**src/rtl/game_pkg.sv**
```systemverilog
// Shared definitions for the cell sweep sequencer: state encodings and default sizing.
package game_pkg;

    localparam logic [2:0] ST_IDLE  = 3'b000;
    localparam logic [2:0] ST_LOAD  = 3'b001;
    localparam logic [2:0] ST_READ  = 3'b010;
    localparam logic [2:0] ST_WRITE = 3'b011;
    localparam logic [2:0] ST_SWAP  = 3'b100;
    localparam logic [2:0] ST_HOLD  = 3'b101;
    localparam logic [2:0] ST_WIN   = 3'b110;
    localparam logic [2:0] ST_LOSE  = 3'b111;

    typedef enum logic [2:0] {
        StIdle  = ST_IDLE,
        StLoad  = ST_LOAD,
        StRead  = ST_READ,
        StWrite = ST_WRITE,
        StSwap  = ST_SWAP,
        StHold  = ST_HOLD,
        StWin   = ST_WIN,
        StLose  = ST_LOSE
    } state_e;

    localparam int unsigned DefCells   = 256;
    localparam int unsigned DefAddrW   = 8;
    localparam int unsigned DefGenW    = 15;
    localparam int unsigned DefWinGens = 50;

endpackage

```
**src/rtl/sweep_addr_counter.sv**
```systemverilog
// Cell address counter for one sweep; wraps to 0 after the last cell so the
// read sweep hands over to the write sweep already pointing at address 0.
module sweep_addr_counter
    import game_pkg::*;
#(
    parameter int unsigned CELLS  = DefCells,
    parameter int unsigned ADDR_W = DefAddrW
) (
    input  logic              clka,
    input  logic              rst,
    input  logic              clr,
    input  logic              inc,
    output logic              last,
    output logic [ADDR_W-1:0] addr
);

    logic [ADDR_W-1:0] addr_q, addr_d;

    assign last = (addr_q == ADDR_W'(CELLS - 1));
    assign addr = addr_q;

    always_comb begin
        addr_d = addr_q;
        if (clr) begin
            addr_d = '0;
        end else if (inc) begin
            addr_d = last ? '0 : addr_q + 1'b1;
        end
    end

    always_ff @(posedge clka) begin
        if (rst) begin
            addr_q <= '0;
        end else begin
            addr_q <= addr_d;
        end
    end

endmodule

```
**src/rtl/cell_sweep_sequencer.sv**
```systemverilog
// Generation scheduler for the shared cell RAM: read sweep, write sweep, buffer swap,
// with loader arbitration, generation counting and sticky win/lose flags.
module cell_sweep_sequencer
    import game_pkg::*;
#(
    parameter int unsigned CELLS    = DefCells,
    parameter int unsigned ADDR_W   = DefAddrW,
    parameter int unsigned GEN_W    = DefGenW,
    parameter int unsigned WIN_GENS = DefWinGens
) (
    input  logic              clka,
    input  logic              rst,
    input  logic              run,
    input  logic              hold,
    input  logic              load_req,
    input  logic              lose_sig,
    input  logic              mem_ack,
    output logic [ADDR_W-1:0] mem_addr,
    output logic              mem_rd,
    output logic              mem_wr,
    output logic              buf_swap,
    output logic              load_grant,
    output logic [GEN_W-1:0]  gen_count,
    output logic              win,
    output logic              lose,
    output logic [2:0]        state
);

    state_e           state_q, state_d;
    logic [GEN_W-1:0] gen_q, gen_d;
    logic             win_q, win_d;
    logic             lose_q, lose_d;
    logic             pend_q, pend_d;
    logic             in_sweep;
    logic             addr_clr;
    logic             addr_inc;
    logic             addr_last;
    logic [GEN_W:0]   gen_plus1;

    assign in_sweep  = (state_q == StRead) || (state_q == StWrite);
    // Address only moves inside a sweep; anywhere else it is parked at 0.
    assign addr_clr  = load_req || !in_sweep;
    assign addr_inc  = in_sweep && mem_ack && !load_req;
    assign gen_plus1 = {1'b0, gen_q} + 1'b1;

    sweep_addr_counter #(
        .CELLS  (CELLS),
        .ADDR_W (ADDR_W)
    ) u_addr (
        .clka (clka),
        .rst  (rst),
        .clr  (addr_clr),
        .inc  (addr_inc),
        .last (addr_last),
        .addr (mem_addr)
    );

    always_comb begin
        state_d = state_q;
        gen_d   = gen_q;
        win_d   = win_q | (state_q == StWin);
        lose_d  = lose_q | (state_q == StLose);
        pend_d  = pend_q;
        if (load_req) begin
            state_d = StLoad;
        end else begin
            case (state_q)
                StLoad: begin
                    state_d = StIdle;
                    gen_d   = '0;
                    win_d   = 1'b0;
                    lose_d  = 1'b0;
                    pend_d  = 1'b0;
                end
                StIdle: begin
                    if (lose_sig)         state_d = StLose;
                    else if (run && hold) state_d = StHold;
                    else if (run)         state_d = StRead;
                end
                StHold: begin
                    if (lose_sig)           state_d = StLose;
                    else if (!hold || !run) state_d = StIdle;
                end
                StRead, StWrite: begin
                    if (lose_sig) pend_d = 1'b1;
                    if (mem_ack && addr_last) begin
                        state_d = (state_q == StRead) ? StWrite : StSwap;
                    end
                end
                StSwap: begin
                    if (gen_q != '1) gen_d = gen_q + 1'b1;
                    pend_d = 1'b0;
                    if (pend_q || lose_sig)                       state_d = StLose;
                    else if (gen_plus1 == (GEN_W+1)'(WIN_GENS)) state_d = StWin;
                    else                                          state_d = StIdle;
                end
                StWin, StLose: state_d = state_q;
                default:       state_d = StIdle;
            endcase
        end
    end

    always_ff @(posedge clka) begin
        if (rst) begin
            state_q <= StIdle;
            gen_q   <= '0;
            win_q   <= 1'b0;
            lose_q  <= 1'b0;
            pend_q  <= 1'b0;
        end else begin
            state_q <= state_d;
            gen_q   <= gen_d;
            win_q   <= win_d;
            lose_q  <= lose_d;
            pend_q  <= pend_d;
        end
    end

    assign mem_rd     = (state_q == StRead);
    assign mem_wr     = (state_q == StWrite);
    assign buf_swap   = (state_q == StSwap);
    assign load_grant = (state_q == StLoad);
    assign gen_count  = gen_q;
    assign win        = win_q;
    assign lose       = lose_q;
    assign state      = state_q;

endmodule
```
**config.mk**
```make
export PLATFORM = asap7
export DESIGN_NAME = cell_sweep_sequencer
export DESIGN_NICKNAME = d
export VERILOG_FILES = /design/src/rtl/game_pkg.sv /design/src/rtl/sweep_addr_counter.sv /design/src/rtl/cell_sweep_sequencer.sv
export SDC_FILE = /design/constraint.sdc
export NUM_CORES = 1
export LEC_CHECK = 0
export ABC_AREA = 1
export BUFFER_PORTS_ARGS = -buffer_cell BUFx2_ASAP7_75t_R
export CAP_MARGIN = 25
export CORE_UTILIZATION = 51
export CORNER = BC
export CTS_CLUSTER_DIAMETER = 15
export DETAILED_ROUTE_END_ITERATION = 8
export PLACE_DENSITY = 0.78
export SLEW_MARGIN = 0
export SYNTH_ARGS = -nofsm -noshare
export SYNTH_HDL_FRONTEND = slang
export SYNTH_SLANG_ARGS = --single-unit
```
**constraint.sdc**
```tcl
# times in ps, capacitances in fF
create_clock -name clka -period 210 [get_ports clka]
set_clock_uncertainty 10 [all_clocks]
set_input_delay 10.5 -clock clka [delete_from_list [all_inputs] [get_ports clka]]
set_output_delay 10.5 -clock clka [all_outputs]
set_load 5 [all_outputs]
```
==> impl.org, run 1 <==
** CTS
- Worst skew pair latency :: 38 ps
- Clock-pin slew reported for the worst setup and hold paths after clock tree synthesis :: 26 ps
- Worst-case clock buffer depth :: 2
- The root buffer cell chosen for the clock tree is BUFx2.
- CTS tree :: built
- CTS built an H-tree with a depth of 2.
- Clock sink count :: 29
- Inserted Clock Buffers :: 5

** Min path
- In this run the worst hold path is classified as primary input to flop.
- Start point of the worst hold path :: rst
- The worst hold path passes through 4 cells.
- Hold Path Sink :: gen_count[9]$_SDFFE_PP0P_

** Timing
- Final-layout worst hold slack :: approximately 0.8 ps
- The worst path uses 98.4% of the clock period.
- The smallest clock period supported by the final layout is computed as 207 ps.
- Summed over all failing endpoints, the final setup total negative slack is 0 ps.
- Number of failing setup endpoints in the final timing report :: 0
- The number of hold violations in the final report came to 0.
- Slew at the pin with the worst max-slew slack :: 49.3 ps
- Setup repair after global routing could not meet its margin everywhere.
- In this run the tightest slew margin relative to its limit is 84.6%.
- The worst path meets setup with 3.31 ps of slack.
- The count of final max-slew check failures was 0.
- Derived from the worst setup path, the maximum achievable clock frequency is just under 5 GHz.

** Setup path
- Data required time of the critical path :: between 200 and 250 ps
- The worst register-to-register path begins at gen_count[1]$_SDFFE_PP0P_.
- End of the worst register-to-register path :: state[2]$_SDFFE_PP0P_
- STA puts the critical path data arrival time at 228 ps.
- Worst reg-to-reg path cell count :: 10
- Classification of the worst setup path :: flop to flop
- The worst setup path is launched from a flop.
- Crit-path max FO :: 4
- CP Capture Type :: flop
- R2R setup slack :: around 3.3 ps

** Final layout
- Measured on the finished design, the core utilization comes to 71.5%.
- Number of nets in the layout :: 347
- Layout Cells excl Fill :: 395
- Inserted Diodes :: 0
- Proportion of layout cells with a drive suffix above 1 :: 46.6%
- Relative area change from synthesis to final layout :: 32.9%

** Placed design
- At the end of routability-driven placement, the weighted congestion stood at 0.575.
- Worst setup timing slack at the placement stage :: -3.12 ps
- DPL Wire Length :: 453 um
- Counting tap cells, the placed design contains a total of 370 instances.
- Total of buffers placed on input and output ports :: 38

** Die
- Die ar. :: 92.6 um2
- # rows :: 27
- Core area :: between 50 and 60 um2
- The die is a little under 10 um tall.
- Pin placement for this block handled 39 I/O pins.
- Measured along the x axis, the die boundary spans 9.62 um.
- Once the floorplan was initialized, standard cells occupied between 50 and 60% of the core.

** Job
- Total of max-cap violations :: 0

** Logic synthesis
- Ranked by total cell area, the synthesized netlist is headed by DFFHQNx1 (29%), NAND2x1 (8.9%), NOR2x1 (8.9%).
- After synthesis the netlist holds a flip-flop and latch count of 29.
- For this run, the number of Yosys warnings is 1.
- Among all cell types in the netlist, the one instantiated most often is INVx1.
- The synthesized netlist contains 28 unique library cells.
- By count the netlist is led by INVx1 (45), NAND2x1 (30), NOR2x1 (30).
- When the netlist entered floorplanning its net count stood at between 200 and 300.
- Portion of synthesized cell area occupied by the leading cell type :: between 20 and 30%
- Sequential cells were found to cover 28.5% of the synthesized design area.
- Synthesis handed over a netlist of 256 instances.
- In this run the mean area of a mapped cell was between 0.1 and 0.15 um2.
- The biggest area contributor in the post-synthesis netlist is DFFHQNx1.
- Among all flip-flop cells after synthesis, the most frequent one is DFFHQNx1.
- Synth Cell Area :: roughly 30 um2
- Async set-reset flop share out of synthesis :: 0%

** Route
- Total routed wirelength :: 591 um
- Wire length on M3 :: between 200 and 300 um
- The first detailed-routing pass took 2 iterations.
- Wire segments on M4 add up to 52 um in the final route.
- Dividing the detail-routed wire length by the instance count gives ~1.5 um.
- Initial DRC count :: 40
- Number of antenna-violating nets in the routed design :: 0
- In the routed design, unresolved DRC markers number 0.
- Detailed-route via count :: roughly 2300
- For this block, wires on M2 add up to 230 um.
- Mean number of vias per cell :: 5.89

** Global routing
- Global-route usage over all layers :: 8.14%
- Entering global routing, the biggest net connects 12 pins.
- The first global-routing pass estimated about 940 um of wire.
- Overall overflow remaining after global route :: 0
- Vias in the first global route :: 2172

** Power and ir drop
- For this design the static power due to leakage is about 28 nW.
- IR analysis of the VDD net gives a maximum drop of between 5000 and 6000 uV.
- Dividing total power by cell area gives a power density of roughly 16000 mW/mm2.

** Run status
- Result of the run :: complete, no violations
==> metrics by stage <==
stage / total power [mW] / cell area (um2)
2_1_floorplan: 0.306 / 29.8
3_5_place_dp: 0.326 / 35.7
6_report: 0.636 / 39.4
3_3_place_gp: 0.326 / 35.7
4_1_cts: 0.631 / 38.0
5_1_grt: 0.647 / 39.4
==> state kept, by name (all words and copies together), names as in the netlist <==
signal	cells
pend_q	1
state	3
win	1
u_addr.addr	8
lose	1
gen_count	15
==> critical path, cell delays in order (launching register included) <==
cell,delay (ps)
DFFHQNx1,47
NOR2x2,15
BUFx6f,16
NAND2x2,13
BUFx6f,16
NOR2x2,9
XOR2x2,27
OAI21x1,10
NOR3x1,12
AOI21x1,12
AOI21x1,10
==> cells in the final DEF (no fill, tap or decap) <==
cell type,instances
AND2x2,24
AND3x1,12
AND3x2,1
AND3x4,2
AND4x2,1
AO21x1,8
AOI211x1,1
AOI21x1,12
BUFx2,50
BUFx24,3
BUFx3,35
BUFx6f,3
DFFHQNx1,26
DFFHQNx2,3
INVx1,44
INVx2,3
INVx3,1
INVx8,1
NAND2x1,28
NAND2x2,3
NAND3x1,6
NOR2x1,24
NOR2x2,7
NOR3x1,6
NOR3x2,1
OA211x2,2
OA21x2,13
OAI21x1,8
OAI22x1,1
OR4x1,3
OR5x1,3
XOR2x2,6
==> repair_timing <==
item	4_1_cts	5_1_grt
hold buffers	7	0
setup buffers	1	9
setup endpoints to repair	4	16
endpoints found under the hold margin	7	0
gates resized for setup	1	9
pin swaps	0	6
==> kinds of logic after synthesis <==
family	after synthesis	synth area share [%]
DFF	29	28.5
and+or+nand+nor	121	41.1
AOI/OAI and AO/OA	45	16.6
xor gates and xnor gates	6	3.25
buffers and inverters	55	10.5
==> report_power, final <==
part | total (mW) | leakage [nW] | switching [mW] | internal [mW]
registers | 0.218 | 4.89 | 0.00539 | 0.213
logic | 0.108 | 21.6 | 0.0630 | 0.0450
clock network | 0.310 | 1.59 | 0.0885 | 0.221
==> worst max path at each step <==
stage	start	end	slack, ps	cells after the start
2_1_floorplan	gen_count[5]$_SDFFE_PP0P_	gen_count[10]$_SDFFE_PP0P_	-11	8
6_report	gen_count[1]$_SDFFE_PP0P_	state[2]$_SDFFE_PP0P_	3	10
4_1_cts	gen_count[2]$_SDFFE_PP0P_	gen_count[6]$_SDFFE_PP0P_	2	7
5_1_grt	gen_count[2]$_SDFFE_PP0P_	gen_count[14]$_SDFFE_PP0P_	-1	8
3_3_place_gp	gen_count[6]$_SDFFE_PP0P_	gen_count[7]$_SDFFE_PP0P_	1	7
3_5_place_dp	gen_count[6]$_SDFFE_PP0P_	gen_count[8]$_SDFFE_PP0P_	-3	7
==> area by class of cell <==
| cell class | instances | area, um2 |
|---|---|---|
| Multi-Input combinational cell | 172 | 18.5 |
| Fill cell | 293 | 15.7 |
| Sequential cell | 29 | 8.50 |
| Timing Repair Buffer | 83 | 6.78 |
| Inverter | 49 | 2.32 |
| Clock buffer | 8 | 1.68 |
| Tap cell | 54 | 1.57 |
==> layer usage <==
layer | part of all wire, % | GRT usage, % | up-vias
M1 | - | - | 973
M5 | 3.6 | 2.81 | 0
M6 | 0 | 0 | 0
M4 | 8.8 | 2.65 | 27
M7 | 0 | 0 | -
M3 | 49 | 16.1 | 107
M2 | 39 | 18.0 | 1219
No activity file was read; power rests on OpenSTA's default activity.
==> inputs of run 2 (changes only) <==
Settings changed: BUFFER_PORTS_ARGS -buffer_cell BUFx2_ASAP7_75t_R to -buffer_cell BUFx4_ASAP7_75t_R, RECOVER_POWER from default to 25.
==> run 2 against run 1 <==
Sequential cell count is the same. Critical path depth shrank 3. Fmax is essentially flat. Count of clock-buffer cells in the layout shrank 2. Via count shrank 1.6%. Combinational power is essentially flat. Utilization shrank 1.6 points. Sequential power is essentially flat. First-iteration DRC count shrank 75%. Critical path type unchanged. Largest power group is now registers.
==> impl.org, run 2 (same netlist as run 1, synthesis figures left out) <==
** Die
- Row generation in the floorplan step produced 27 rows.
- Die ar. :: 92.6 um2
- Number of top-level pins :: 39
- From bottom edge to top edge, the die measures slightly below 10 um.
- Die width :: 9.62 um
- Initial core utilization :: 53.8%
- The core region is 55.1 um2.

** CTS
- TritonCTS built the clock tree.
- Worst-case clock buffer depth :: 2
- The later pin in the worst-skew pair is clocked with a latency of 38 ps.
- Clock sink count :: 29
- H-tree level count :: 2
- After clock tree synthesis, the clock-pin slew on the worst setup and hold paths is 23 ps.
- Root buffer cell :: BUFx2
- TritonCTS created 5 clock buffers.

** Timing
- The final critical path takes up ~98% of the cycle.
- Setup slack closes at 3.23 ps.
- Clock period minus worst slack :: 207 ps
- The number of hold violations in the final report is 0.
- Headroom to the max-slew limit :: 84.4%
- The count of final max-slew check failures came to 0.
- Number of failing setup endpoints in the final timing report :: 0
- Static timing analysis puts the maximum clock frequency at between 4 and 5 GHz.
- In the final timing run, aggregate negative setup slack is 0 ps.
- At the pin with the least slew margin, the transition time is 49.9 ps.

** Setup path
- Buffers plus inverters on the worst setup path :: 2
- Traced cell by cell, the critical path runs through INVx8 > AND3x4 > OA21x2 > OAI21x1 > BUFx3 > OA21x2 > AOI211x1.
- The worst register-to-register path begins at state[2]$_SDFFE_PP0P_.
- The critical path is of the flop to flop type.
- STA classifies the critical path endpoint as a flop.
- Among all stages on the critical path, the largest delay is contributed by DFFHQNx2.
- Biggest cell delay along the critical path :: 56 ps
- Type of element launching the critical path :: flop
- Delay-heaviest family, CP :: compound AO/OA/AOI/OAI gates
- Critical Path Source :: state[2]$_SDFFE_PP0P_
- Most used cell along the critical path :: OA21x2
- Arrival time of data at the critical path endpoint :: 222 ps
- In this run the worst path has a maximum fanout of 8.
- For the worst setup path, the data required time is ~220 ps.

** Route
- Number of detailed-routing iterations run before antenna repair :: 3
- In the routed design, unresolved DRC markers number 0.
- Mean number of vias per cell :: about 6
- Number of antenna-violating nets in the routed design :: 0
- Summed over all nets, wire length on M3 after detailed routing comes to 268 um.
- After detailed routing, the wire length on M2 is approximately 220 um.
- The routed design has 558 um of wire.
- Mean routed wirelength per cell :: 1.44 um
- The routed layout has between 2000 and 2500 vias.
- The routed design uses 43 um of M4 wire.
- Initial DRC count :: 10

** Global routing
- Entering global routing, the biggest net connects 11 pins.
- The number of global-route vias before repair was roughly 2200.
- Global-route usage over all layers :: 7.98%
- Wire length of the first global-routing pass :: 927 um
- Summed over all layers, the global routing overflow is 0.

** Placed design
- The count of buffers added on input and output ports is 38.
- Detailed placement ended at an HPWL of 453 um.
- After detailed placement, the design holds a cell count of 370.
- At the end of routability-driven placement, the weighted congestion stood at 0.572.
- Worst setup timing slack at the placement stage :: 1.42 ps

** Power and ir drop
- Across the VDD grid, the largest voltage drop is around 3600 uV.
- Pwr dens :: 12400 mW/mm2
- Static leakage power :: roughly 27 nW
- Overall power consumption after layout is estimated at 0.477 mW.

** Final layout
- After the last flow step, the layout net total stands at 339.
- Proportion of layout cells with a drive suffix above 1 :: a little over two fifths
- The number of antenna diodes in the final layout is 0.
- At the end of the flow the core is filled with cells to 69.9%.
- Multi-input logic area :: 18.2 um2
- Relative to the synthesized area, the layout overhead comes to 30.0%.
- Registers take around 8.5 um2.
- Max reg flops :: 15
- Commonest non-fill, non-tap cell in the layout :: INVx1
- Leaving out fill and tap cells, the most frequent cells in the layout are INVx1 (44), BUFx4 (38), NAND2x1 (29), BUFx3 (29), NOR2x1 (28).
- Layout Cells excl Fill :: a little under 400
- The filler cells instantiated in the layout total 310.

** Min path
- Start point of the worst hold path :: lose_sig
- Worst hold path type :: primary input to flop

** Run status
- Result of the run :: complete, no violations

** Job
- Max-cap violations in this run came to 0.
run 2: changes by cell type in the layout (fill, tap and decap cells not counted), sizes merged:
cell  change
INV       +2
BUF      -10
run 2: final cells by class:
cell class / count / share of cell area (%)
inverter: 49 / 6.02
multi-input combinational: 172 / 47.4
tap: 54 / 4.09
sequential: 29 / 22.1
clock buffer: 6 / 1.55
timing repair buffer: 75 / 18.5
clock inverter: 2 / 0.379
run 2: layer usage:
metal	up-vias	GRT usage, %	part of all wire, %
M1	957	-	-
M2	1200	17.7	40
M3	104	15.8	48
M4	27	2.33	7.7
M5	0	3.05	4.1
M6	0	0	0
M7	-	0	0
run 2: worst min-delay path: stages:
cell and delay, ps:
BUFx4 18, OAI22x1 11, AO21x1 15, AOI21x1 6
run 2: stage by stage:
stage / hold slack (ps) / cell area (um2)
floorplan: 3.71 / 29.8
global placement: 18.5 / 36.9
detailed placement: 18.7 / 36.9
CTS: 1.02 / 38.1
global route: 1.23 / 38.5
finish: 1.27 / 38.5
run 2: repair_timing:
action	4_1_cts	5_1_grt
pin swaps	0	4
gates resized for setup	1	4
setup buffers	0	3
endpoints found under the setup margin	1	13
endpoints found under the hold margin	7	0
hold buffers	6	0
run 2: where the power goes:
part           switching [mW]  total [mW]  internal [mW]
sequential            0.00525       0.218          0.213
clock                  0.0810       0.150         0.0691
combinational          0.0615       0.109         0.0476
total                   0.148       0.477          0.329
run 2: worst paths after layout:
| kind | to | slack [ps] | cells past startpoint |
|---|---|---|---|
| min reg2reg | u_addr.addr[6]$_SDFFE_PP0P_ | 38 | 2 |
| min | state[0]$_SDFFE_PP0P_ | 1 | 4 |
| max | gen_count[5]$_SDFFE_PP0P_ | 3 | 7 |
| max reg2reg | gen_count[5]$_SDFFE_PP0P_ | 3 | 7 |
